**src/rtl/prog_loader.sv**
```systemverilog
// Boot/run controller: loads a length-prefixed big-endian byte stream into program
// memory while holding the core in reset, then runs it until halt or cycle limit.
module prog_loader #(
  parameter int          MEM_WORDS  = 64,
  parameter logic [31:0] HALT_INSN  = 32'hFC000000,
  parameter logic [31:0] MAX_CYCLES = 32'd1000000
) (
  input  logic        clk,
  input  logic        reset,
  input  logic        rx_valid,
  input  logic [7:0]  rx_data,
  input  logic [31:0] instruction,
  output logic [31:0] pmemaddr,
  output logic [31:0] pmemdata,
  output logic        pmemwe,
  output logic        cpustate,
  output logic        cpureset,
  output logic        busy,
  output logic        done,
  output logic        error,
  output logic        timeout,
  output logic [31:0] cycles
);

  localparam int KW = $clog2(MEM_WORDS + 1);

  typedef enum logic [2:0] {S_LEN, S_LOAD, S_START, S_RUN, S_HALT, S_ERROR} state_t;

  state_t        state_q, state_d;
  logic [1:0]    byte_cnt_q, byte_cnt_d;
  logic [23:0]   sr_q, sr_d;       // first three bytes of the current length/word
  logic [KW-1:0] last_q, last_d;   // index of the final word (N-1)
  logic [KW-1:0] k_q, k_d;
  logic [31:0]   word;
  logic [31:0]   pmemaddr_d, pmemdata_d, cycles_d;
  logic          pmemwe_d, cpustate_d, cpureset_d, timeout_d;
  logic          busy_d, done_d, error_d;

  assign word = {sr_q, rx_data};

  // NOTE: every signal written here gets a default first, so no path can infer a latch.
  always_comb begin
    state_d    = state_q;
    byte_cnt_d = byte_cnt_q;
    sr_d       = sr_q;
    last_d     = last_q;
    k_d        = k_q;
    pmemaddr_d = pmemaddr;
    pmemdata_d = pmemdata;
    pmemwe_d   = 1'b0;
    cpustate_d = cpustate;
    cpureset_d = cpureset;
    timeout_d  = timeout;
    cycles_d   = cycles;

    unique case (state_q)
      S_LEN: begin
        if (rx_valid) begin
          sr_d       = word[23:0];
          byte_cnt_d = byte_cnt_q + 2'd1;
          if (byte_cnt_q == 2'd3) begin
            if (word == 32'd0 || word > 32'(MEM_WORDS)) begin
              state_d = S_ERROR;
            end else begin
              state_d = S_LOAD;
              last_d  = KW'(word - 32'd1);
              k_d     = '0;
            end
          end
        end
      end
      S_LOAD: begin
        if (rx_valid) begin
          sr_d       = word[23:0];
          byte_cnt_d = byte_cnt_q + 2'd1;
          if (byte_cnt_q == 2'd3) begin
            pmemaddr_d = 32'({k_q, 2'b00});
            pmemdata_d = word;
            pmemwe_d   = 1'b1;
            if (k_q == last_q) state_d = S_START;
            else               k_d     = k_q + 1'b1;
          end
        end
      end
      S_START: begin
        state_d    = S_RUN;
        cpureset_d = 1'b0;
        cpustate_d = 1'b1;
        cycles_d   = '0;
      end
      S_RUN: begin
        // The exiting edge still counts: the core clocks once more on it.
        cycles_d = cycles + 32'd1;
        if (instruction == HALT_INSN) begin
          state_d    = S_HALT;
          cpustate_d = 1'b0;
        end else if (cycles == MAX_CYCLES - 32'd1) begin
          state_d    = S_HALT;
          cpustate_d = 1'b0;
          timeout_d  = 1'b1;
        end
      end
      S_HALT: begin
        if (rx_valid) begin
          state_d    = S_LEN;
          byte_cnt_d = 2'd1;
          sr_d       = word[23:0];
          cpureset_d = 1'b1;
          timeout_d  = 1'b0;
        end
      end
      S_ERROR: ;
      default: state_d = S_ERROR;
    endcase

    busy_d  = (state_d == S_LEN) || (state_d == S_LOAD) || (state_d == S_START);
    done_d  = (state_d == S_HALT);
    error_d = (state_d == S_ERROR);
  end

  // NOTE: sequential state uses non-blocking assignments so all registers update together.
  always_ff @(posedge clk or posedge reset) begin
    if (reset) begin
      state_q    <= S_LEN;
      byte_cnt_q <= '0;
      sr_q       <= '0;
      last_q     <= '0;
      k_q        <= '0;
      pmemaddr   <= '0;
      pmemdata   <= '0;
      pmemwe     <= 1'b0;
      cpustate   <= 1'b0;
      cpureset   <= 1'b1;
      busy       <= 1'b1;
      done       <= 1'b0;
      error      <= 1'b0;
      timeout    <= 1'b0;
      cycles     <= '0;
    end else begin
      state_q    <= state_d;
      byte_cnt_q <= byte_cnt_d;
      sr_q       <= sr_d;
      last_q     <= last_d;
      k_q        <= k_d;
      pmemaddr   <= pmemaddr_d;
      pmemdata   <= pmemdata_d;
      pmemwe     <= pmemwe_d;
      cpustate   <= cpustate_d;
      cpureset   <= cpureset_d;
      busy       <= busy_d;
      done       <= done_d;
      error      <= error_d;
      timeout    <= timeout_d;
      cycles     <= cycles_d;
    end
  end

endmodule

```
**config.mk**
```make
export PLATFORM = asap7
export DESIGN_NAME = prog_loader
export DESIGN_NICKNAME = d
export VERILOG_FILES = /design/src/rtl/prog_loader.sv
export SDC_FILE = /design/constraint.sdc
export NUM_CORES = 1
export LEC_CHECK = 0
export ABC_AREA = 1
export BUFFER_PORTS_ARGS = -buffer_cell BUFx2_ASAP7_75t_R
export CORE_MARGIN = 2
export CORE_UTILIZATION = 45
export CORNER = BC
export CTS_BUF_LIST = BUFx8_ASAP7_75t_R
export DETAILED_ROUTE_END_ITERATION = 12
export GPL_TIMING_DRIVEN = 0
export PLACE_DENSITY = 0.73
export SYNTH_ARGS = -nofsm -noshare
export SYNTH_HDL_FRONTEND = slang
export SYNTH_SLANG_ARGS = --single-unit
```
**constraint.sdc**
```tcl
# times in ps, capacitances in fF
create_clock -name clk -period 300 [get_ports clk]
set_input_delay 15 -clock clk [delete_from_list [all_inputs] [get_ports clk]]
set_output_delay 15 -clock clk [all_outputs]
set_load 3 [all_outputs]
```
==> results of run 1 <==
power by group through the flow:
stage               clock network (W)  registers [W]   logic, W
floorplan                           0       0.000405  0.0000705
global placement                    0       0.000407  0.0000910
detailed placement                  0       0.000406  0.0000953
CTS                          0.000618       0.000397   0.000100
global route                 0.000640       0.000397   0.000108
finish                       0.000613       0.000397   0.000102
state kept, by name, summed over array words and instances, names as in the netlist, 2 cells and up:
name,count
sr_q,24
pmemaddr,7
state_q,3
last_q,7
cycles,32
pmemdata,32
byte_cnt_q,2
k_q,7
layer usage:
| layer | vias up | part of all wire |
|---|---|---|
| M1 | 3018 | - |
| M2 | 4235 | 0.36 |
| M3 | 448 | 0.49 |
| M4 | 115 | 0.10 |
| M5 | 0 | 0.052 |
| M6 | 0 | 0 |
| M7 | - | 0 |
layout make-up:
| cell class | count | area [sq um] | share of cell area |
|---|---|---|---|
| buffer | 57 | 4.782 | 0.03558 |
| tie | 146 | 6.386 | 0.04752 |
| clock buffer | 19 | 3.324 | 0.02473 |
| tap | 112 | 3.266 | 0.02430 |
| inverter | 136 | 6.255 | 0.04654 |
| sequential | 121 | 45.87 | 0.3413 |
| timing repair buffer | 139 | 10.63 | 0.07908 |
| multi-input combinational | 505 | 51.51 | 0.3833 |
| clock inverter | 13 | 2.377 | 0.01768 |
worst register-to-register path: stages, from the launching register on:
cell         delay (ps)
DFFASRHQNx1          57
INVx1                22
AND3x1               24
INVx1                32
BUFx2                39
OAI21x1              18
AOI21x1              11
cells by family after synthesis:
kind of cell / Yosys count / synth area share
compound gates: 144 / 0.1336
xor+xnor: 19 / 0.02809
flops: 121 / 0.4228
simple gates: 342 / 0.3132
other cells: 2 / 0.0008065
buf+inv: 193 / 0.1015
synth_stat cells (2+ instances only):
| library cell | count |
|---|---|
| INVx1 | 129 |
| DFFASRHQNx1 | 121 |
| NOR2x1 | 121 |
| NAND2x1 | 87 |
| AO21x1 | 78 |
| BUFx2 | 44 |
| AND3x1 | 32 |
| NAND3x1 | 28 |
| OAI21x1 | 26 |
| AND2x2 | 24 |
| AOI21x1 | 15 |
| AND4x1 | 12 |
| OA21x2 | 12 |
| XOR2x2 | 11 |
| NOR3x1 | 10 |
| OR4x1 | 9 |
| XNOR2x2 | 8 |
| BUFx6f | 7 |
| BUFx3 | 5 |
| NOR2x2 | 5 |
| AO32x1 | 4 |
| NAND2x2 | 4 |
| OR3x1 | 4 |
| INVx2 | 3 |
| OA211x2 | 3 |
| OAI22x1 | 3 |
| AO22x1 | 2 |
| NAND3x2 | 2 |
| OR2x2 | 2 |
worst min path at each step:
stage	from	depth (start not counted)	to	slack, ps
2_1_floorplan	rx_data[3]	1	sr_q[3]	20
3_3_place_gp	rx_data[0]	2	sr_q[0]	35
3_5_place_dp	reset	2	cycles[23]	31
4_1_cts	rx_data[1]	3	sr_q[1]	0.7
5_1_grt	rx_data[3]	3	sr_q[3]	0.2
6_report	reset	4	cycles[23]	1
through the flow:
step	hold WS (ps)	std cells	power, W	worst slack, ps	area, sq um
CTS	0.7098	1247	0.001115	82.21	134.3
detailed placement	30.74	1198	0.0005013	85.33	127.4
floorplan	19.88	965	0.0004755	99.42	114.8
global placement	34.54	1196	0.0004982	62.54	126.7
global route	0.1813	1248	0.001145	71.37	134.4
finish	1.481	1248	0.001112	81.74	134.4
==> results.json, run 1 <==
{
  "top_usage_layer": "M2",
  "synthFlopType": "DFFASRHQNx1",
  "ys_ff_latch": 121,
  "sequentialPowerShare": 0.357,
  "drt-m2-wl_um": 859,
  "fill_cells": 1303,
  "async_flop_share": 1.000,
  "maxCapViolCount": 0,
  "regToRegStartpoint": "state_q[1]",
  "cp_slowest_stage_delay_ps": 57,
  "grt_pass1_wl_mm": 3.836,
  "post-cts-setup-buffers": 0,
  "ys_top_cells_by_area": "DFFASRHQNx1, NOR2x1, NAND2x1, AO21x1, INVx1",
  "drt_iter0_markers": 139,
  "yosysUniqueCellTypes": 39,
  "slew_viol_final": 0,
  "root_buffer": "BUFx8",
  "fp.dieW_um": 19.53,
  "drt-total-wl_mm": 2.401,
  "postLayoutCoreUtil": 0.5755,
  "cp-startpoint": "state_q[1]",
  "cp.required_ps": 333,
  "drc_errors": 0,
  "crit_path_end_kind": "flop",
  "synthCells": 821,
  "yosysTopAreaCell": "DFFASRHQNx1",
  "gp_congestion": 0.5680,
  "max_freq_ghz": 4.582,
  "num_antenna_cells": 0,
  "slew_headroom": 0.7009,
  "via_per_inst": 6.263,
  "vias": 7816,
  "insertion_delay_ps": 49,
  "rr_endpoint": "cycles[26]",
  "use_m2": 0.1653,
  "synth-seq-area-share": 0.4228,
  "route.m3.wl_mm": 1.167,
  "worst_pin_slew_ps": 95.72,
  "pwr-share-comb": 0.091,
  "htree_num_levels": 4,
  "r2r_slack_ps": 82,
  "cp_cell_sequence": "INVx1 > AND3x1 > INVx1 > BUFx2 > OAI21x1 > AOI21x1",
  "numCtsBuffers": 17,
  "layout_common_cells": "BUFx2, INVx1, NOR2x1, DFFASRHQNx1, TIEHIx1",
  "cts.sink_count": 121,
  "ys_warn_count": 1,
  "hold_class": "in2async",
  "dp_hpwl_mm": 1.886,
  "fin_setup_tns_ps": 0,
  "status": "completed",
  "hold_viol": 0,
  "grt_pass1_vias": 7318,
  "p_per_area_mw_per_mm2": 8273,
  "grt.overflow.total": 0,
  "first_pass_iters": 5,
  "path_class": "reg2reg",
  "syn_avg_cell_area_sq_um": 0.1321,
  "crit_slowest_cell": "DFFASRHQNx1",
  "cp_top_family": "buffers and inverters",
  "switching_share": 0.3302,
  "finalSetupViolations": 0,
  "grt_max_degree": 61,
  "m3_usage": 0.1540,
  "post-route-period-util": 0.7275,
  "skew_ps": 4.081,
  "cts_tree": "built",
  "area_delta_synth_final_pct": 23.90,
  "p_sw_w": 0.0003672,
  "place.port_buffers": 119,
  "postRouteAntennaNets": 0,
  "critical_path_arrival_ps": 251,
  "track_usage": 0.07688,
  "crit_fanout": 10,
  "io_pins": 146,
  "initial_core_util": 0.4645,
  "p_leak_nw": 70.65,
  "yosysTopAreaCellShare": 0.4228,
  "period_minus_slack_ps": 218.3,
  "nets": 1166,
  "drive_above_1_share": 0.2711,
  "grt_util_m4": 0.02967,
  "die_h_um": 19.53,
  "p_clk_frac": 0.552,
  "cts_resized": 0,
  "peakVddDrop_v": 0.004033,
  "worstSetupStartpointType": "flop",
  "core-area_sq_um": 233.5,
  "m4_length_um": 248,
  "ctsHoldBuffers": 17,
  "cpMostUsedCell": "INVx1",
  "clockBufferDepth": 2,
  "final_common_cell": "BUFx2",
  "ff2ff_path_depth": 6,
  "die-area_sq_um": 381.2,
  "cp.depth": 6,
  "p_int_w": 0.0007447,
  "synth_area_sq_um": 108.5,
  "clk_pin_slew_ps": 13,
  "wl_per_cell_um": 1.924,
  "rsz0062_at_grt": "false",
  "cp-endpoint": "cycles[26]",
  "cp_num_buf_inv": 3,
  "placementRows": 56
}
Note: power is estimated with default switching activity, not from simulation.
==> run 2: changes to the inputs <==
--- a/config.mk
+++ b/config.mk
@@ -5,7 +5,7 @@
 export SDC_FILE = /design/constraint.sdc
 export NUM_CORES = 1
 export LEC_CHECK = 0
-export ABC_AREA = 1
+export ABC_AREA = 0
 export BUFFER_PORTS_ARGS = -buffer_cell BUFx2_ASAP7_75t_R
 export CORE_MARGIN = 2
 export CORE_UTILIZATION = 45
@@ -13,7 +13,7 @@
 export CTS_BUF_LIST = BUFx8_ASAP7_75t_R
 export DETAILED_ROUTE_END_ITERATION = 12
 export GPL_TIMING_DRIVEN = 0
-export PLACE_DENSITY = 0.73
+export PLACE_DENSITY = 0.72
 export SYNTH_ARGS = -nofsm -noshare
 export SYNTH_HDL_FRONTEND = slang
 export SYNTH_SLANG_ARGS = --single-unit
==> constraint.sdc (replaced) <==
# times in ps, capacitances in fF
create_clock -name clk -period 207 [get_ports clk]
set_input_delay 10.35 -clock clk [delete_from_list [all_inputs] [get_ports clk]]
set_output_delay 10.35 -clock clk [all_outputs]
set_load 3 [all_outputs]
==> results.json, run 2 <==
{
  "cp_slowest_stage_delay_ps": 44,
  "grt.overflow.total": 0,
  "skew_ps": 5.156,
  "final_common_cell": "BUFx2",
  "hold_class": "in2reg",
  "switching_share": 0.3603,
  "yosysTopAreaCell": "DFFASRHQNx1",
  "sequentialPowerShare": 0.356,
  "die_h_um": 18.20,
  "async_flop_share": 1.000,
  "violations": "setup timing",
  "numCtsBuffers": 17,
  "cts_tree": "built",
  "clk_pin_slew_ps": 12,
  "grt_max_degree": 50,
  "p_per_area_mw_per_mm2": 29680,
  "placementRows": 51,
  "cts.sink_count": 121,
  "crit_fanout": 4,
  "place_inst": 998,
  "pwr-share-comb": 0.418,
  "fp.dieW_um": 18.20,
  "via_per_inst": 6.208,
  "maxCapViolCount": 0,
  "root_buffer": "BUFx8",
  "synth-compound-area-share": 0.1516,
  "clockBufferDepth": 2,
  "dp_hpwl_mm": 1.524,
  "syn_avg_cell_area_sq_um": 0.1435,
  "synth_fa_ha_area_frac": 0,
  "crit_path_end_kind": "flop",
  "wl_per_cell_um": 1.876,
  "postRouteAntennaNets": 0,
  "slew_viol_final": 0,
  "yosys.cell_count.top_type": "DFFASRHQNx1",
  "synthSimpleGateAreaFrac": 0.2157,
  "track_usage": 0.07624,
  "yosysTopAreaCellShare": 0.5056,
  "synth_comb_area_leader": "simple AND/OR/NAND/NOR gates",
  "area_delta_synth_final_pct": 33.12,
  "finalSetupViolations": 26,
  "cp.required_ps": 241,
  "rsz0062_at_grt": "true",
  "num_antenna_cells": 0,
  "top_regs": "cycles x32, pmemdata x32, sr_q x24",
  "nets": 1033,
  "p_clk_frac": 0.226,
  "fill_cells": 1088,
  "worstSetupStartpointType": "flop",
  "ys_top_cells_by_count": "DFFASRHQNx1, INVx1, OA21x2, NAND2x1, BUFx2",
  "critical_path_arrival_ps": 261,
  "ys_warn_count": 1,
  "ys_ff_latch": 121,
  "drc_errors": 0,
  "htree_num_levels": 4,
  "r2r_slack_ps": -21,
  "ys_top_cells_by_area": "DFFASRHQNx1, OA21x2, INVx1, NAND2x1, BUFx2",
  "synth-seq-area-share": 0.5056,
  "p_int_w": 0.002293,
  "place.port_buffers": 118,
  "drt-total-wl_mm": 2.073,
  "drive_above_1_share": 0.4078,
  "post-route-period-util": 1.099,
  "grt_pass1_vias": 6311,
  "io_pins": 146,
  "grt_pass1_wl_mm": 3.208,
  "final_cells": 1105,
  "p_sw_w": 0.001291,
  "yosysUniqueCellTypes": 35,
  "period_minus_slack_ps": 227.6,
  "worst_pin_slew_ps": 84.57,
  "synth_xor_area_frac": 0.03954,
  "crit_slowest_cell": "DFFASRHQNx1",
  "synthCells": 632,
  "first_pass_iters": 4,
  "drt_iter0_markers": 127,
  "synthFlopType": "DFFASRHQNx1",
  "slew_headroom": 0.7357,
  "cp_cell_sequence": "OR4x1 > BUFx3 > OR4x2 > OR5x1 > OR3x1 > XNOR2x1 > AND2x4",
  "worst_slack_ps": -20.59,
  "layout_common_cells": "BUFx2, DFFASRHQNx1, TIEHIx1",
  "core-area_sq_um": 194.1,
  "path_class": "reg2reg",
  "peakVddDrop_v": 0.008220,
  "max_freq_ghz": 4.394,
  "insertion_delay_ps": 49,
  "initial_core_util": 0.4674,
  "vias": 6860,
  "die-area_sq_um": 331.2,
  "hold_viol": 0,
  "gp_congestion": 0.5541,
  "p_leak_nw": 66.22,
  "synth_area_sq_um": 90.72,
  "postLayoutCoreUtil": 0.6223,
  "status": "finished with violations",
  "whs_ps": 5.358
}
[run 2: power by group through the flow]
stage | combinational (W) | sequential (W) | clock, W
4_1_cts | 0.00148 | 0.00128 | 0.000814
5_1_grt | 0.00157 | 0.00129 | 0.000844
3_3_place_gp | 0.00131 | 0.00134 | 0
6_report | 0.00150 | 0.00127 | 0.000809
2_1_floorplan | 0.00102 | 0.00132 | 0
3_5_place_dp | 0.00132 | 0.00134 | 0
[run 2: final timing paths]
check	end	start	depth (start not counted)
max in group asynchronous	cpureset	reset	6
worst max register to register	cycles[13]	cycles[3]	7
worst max-delay path	cycles[13]	cycles[3]	7
min in group asynchronous	cycles[21]	reset	5
worst min-delay path	pmemdata[7]	rx_data[7]	4
worst min register to register	timeout	timeout	1
[run 2: logic make-up (layout without fill, tap and decap cells)]
logic type / after synthesis / after routing
AO/OA/AOI/OAI: 128 / 128
XOR/XNOR: 22 / 22
buffers and inverters: 148 / 375
flip-flops: 121 / 121
other: 2 / 146
AND/OR/NAND/NOR: 211 / 211
[run 2: worst max-delay path: cells and delay by family, from the launching register on]
kind	cells	cell delay [ps]
buffers and inverters	1	15
xor gates and xnor gates	1	12
and+or+nand+nor	5	142
DFF	1	44
[run 2: layer usage]
metal	wire length, um	vias up	GRT usage
M1	-	2619	-
M2	736	3740	0.1583
M3	1026	401	0.1543
M4	230	100	0.03545
M5	79	0	0.02492
M6	0	0	0
M7	0	-	0
[run 2: area by class of cell]
cell class	instances	area, sq um	share of cell area
buffer	47	3.630	0.03006
clock buffer	19	3.324	0.02753
clock inverter	13	0.9477	0.007847
inverter	101	4.505	0.03731
multi-input combinational	361	37.41	0.3098
sequential	121	45.87	0.3798
tap	102	2.974	0.02463
tie	146	6.386	0.05288
timing repair buffer	195	15.72	0.1301
[run 2: repair_timing]
action | 4_1_cts | 5_1_grt
endpoints found under the setup margin | 62 | 37
hold endpoints to repair | 58 | 4
hold buffers | 21 | 1
setup buffers | 38 | 15
resized for setup | 10 | 10
pin swaps | 21 | 21
[run 2: through the flow]
stage	area, sq um	total power [W]	setup WS (ps)	TNS (ps)
floorplan	97.34	0.002336	-32.04	-295.3
global placement	108.9	0.002651	-44.75	-1320
detailed placement	109.6	0.002667	-45.61	-1324
CTS	119.1	0.003576	-22.54	-288.3
global route	120.8	0.003705	-24.71	-355.2
finish	120.8	0.003584	-20.59	-255.6
==> run 3: changes to the inputs <==
--- a/config.mk
+++ b/config.mk
@@ -8,12 +8,12 @@
 export ABC_AREA = 0
 export BUFFER_PORTS_ARGS = -buffer_cell BUFx2_ASAP7_75t_R
 export CORE_MARGIN = 2
-export CORE_UTILIZATION = 45
+export CORE_UTILIZATION = 35
 export CORNER = BC
 export CTS_BUF_LIST = BUFx8_ASAP7_75t_R
 export DETAILED_ROUTE_END_ITERATION = 12
 export GPL_TIMING_DRIVEN = 0
-export PLACE_DENSITY = 0.72
+export PLACE_DENSITY = 0.6
 export SYNTH_ARGS = -nofsm -noshare
 export SYNTH_HDL_FRONTEND = slang
 export SYNTH_SLANG_ARGS = --single-unit
==> results.json, run 3 (synthesis gave the netlist of run 2 again) <==
{
  "nets": 1020,
  "r2r_slack_ps": -28,
  "gp_congestion": 0.5525,
  "htree_num_levels": 4,
  "initial_core_util": 0.3551,
  "p_per_area_mw_per_mm2": 30140,
  "p_leak_nw": 64.45,
  "fp.dieW_um": 20.10,
  "violations": "setup timing",
  "rsz0062_at_grt": "true",
  "via_per_inst": 6.136,
  "critical_path_arrival_ps": 269,
  "core-area_sq_um": 255.5,
  "cp.required_ps": 241,
  "cp_slowest_stage_delay_ps": 51,
  "layout_common_cells": "BUFx2, DFFASRHQNx1, TIEHIx1",
  "finalSetupViolations": 24,
  "die-area_sq_um": 404.0,
  "hold_viol": 0,
  "place_ws_ps": -47.13,
  "slew_viol_final": 0,
  "dp_hpwl_mm": 1.576,
  "crit_path_end_kind": "flop",
  "place_inst": 1014,
  "clockBufferDepth": 2,
  "cts_tree": "built",
  "peakVddDrop_v": 0.01116,
  "clk_pin_slew_ps": 12,
  "maxCapViolCount": 0,
  "area_delta_synth_final_pct": 32.61,
  "drive_above_1_share": 0.4010,
  "drc_errors": 0,
  "insertion_delay_ps": 48,
  "skew_ps": 4.083,
  "cp_cell_sequence": "OR4x1 > OR5x1 > OR3x2 > OR3x2 > OAI21x1 > AND3x1",
  "placementRows": 59,
  "grt.overflow.total": 0,
  "final_area_sq_um": 120.3,
  "grt_pass1_vias": 6309,
  "period_minus_slack_ps": 235.0,
  "cts.sink_count": 121,
  "io_pins": 146,
  "die_h_um": 20.10,
  "hold_class": "in2async",
  "vias": 6799,
  "numCtsBuffers": 17,
  "final_cells": 1108,
  "crit_slowest_cell": "DFFASRHQNx1",
  "root_buffer": "BUFx8",
  "max_freq_ghz": 4.255,
  "postRouteAntennaNets": 0,
  "post-route-period-util": 1.135,
  "grt_max_degree": 61,
  "top_regs": "cycles x32, pmemdata x32, sr_q x24",
  "fin_setup_tns_ps": -402.8,
  "drt_iter0_markers": 114,
  "wl_per_cell_um": 1.924,
  "drt-total-wl_mm": 2.132,
  "status": "finished with violations",
  "place.port_buffers": 118,
  "grt_pass1_wl_mm": 3.315,
  "worstSetupStartpointType": "flop",
  "track_usage": 0.06370,
  "final_common_cell": "BUFx2",
  "fill_cells": 1412,
  "num_antenna_cells": 0,
  "ff2ff_path_depth": 6,
  "first_pass_iters": 4,
  "worst_slack_ps": -28.02,
  "cpMostUsedCell": "OR3x2",
  "worst_pin_slew_ps": 135.3,
  "path_class": "reg2reg",
  "place_area_sq_um": 110.0,
  "slew_headroom": 0.5770,
  "crit_fanout": 7
}
## run 3: final cells by class
cell class	instances	area (sq um)	area share
tie	146	6.386	0.05308
tap	118	3.441	0.02860
clock buffer	20	3.499	0.02909
timing repair buffer	182	14.41	0.1197
inverter	101	4.491	0.03733
buffer	47	3.645	0.03030
sequential	121	45.87	0.3813
clock inverter	12	1.094	0.009090
multi-input combinational	361	37.47	0.3115
## run 3: final timing paths
check,startpoint,endpoint
max,cycles[2],cycles[28]
min,reset,pmemdata[22]
max reg2reg,cycles[2],cycles[28]
min reg2reg,timeout,timeout
max in group asynchronous,reset,pmemdata[0]
min in group clk,rx_data[4],pmemdata[4]
## run 3: what timing repair did
action	4_1_cts	5_1_grt
hold buffers	22	0
setup buffers	33	8
gates resized for setup	11	8
endpoints found under the setup margin	62	57
endpoints found under the hold margin	47	0
pin swaps	21	13
## run 3: worst max-delay path: cells and delay by family (launching register included)
| family | cells | cell delay (ps) |
|---|---|---|
| compound gates | 1 | 11 |
| flops | 1 | 51 |
| simple gates | 5 | 157 |
## run 3: layer usage
metal,GRT usage,vias to the layer above,wire [um]
M2,0.1313,3708,772
M1,-,2593,-
M7,0,-,0
M5,0.02207,0,83
M3,0.1269,396,1024
M6,0,0,0
M4,0.03233,102,251
## run 3: report_power, final
group / internal [W] / switching (W)
combinational: 0.000706 / 0.000781
clock: 0.000471 / 0.000395
sequential: 0.00114 / 0.000135
## run 3: metrics by stage
step             util  hold slack (ps)  power, W
2_1_floorplan       -            15.23  0.002336
3_3_place_gp   0.4281            29.04  0.002660
3_5_place_dp   0.4307            23.84  0.002668
4_1_cts        0.4677            3.251  0.003634
5_1_grt        0.4709            4.081  0.003756
6_report       0.4709            3.767  0.003625
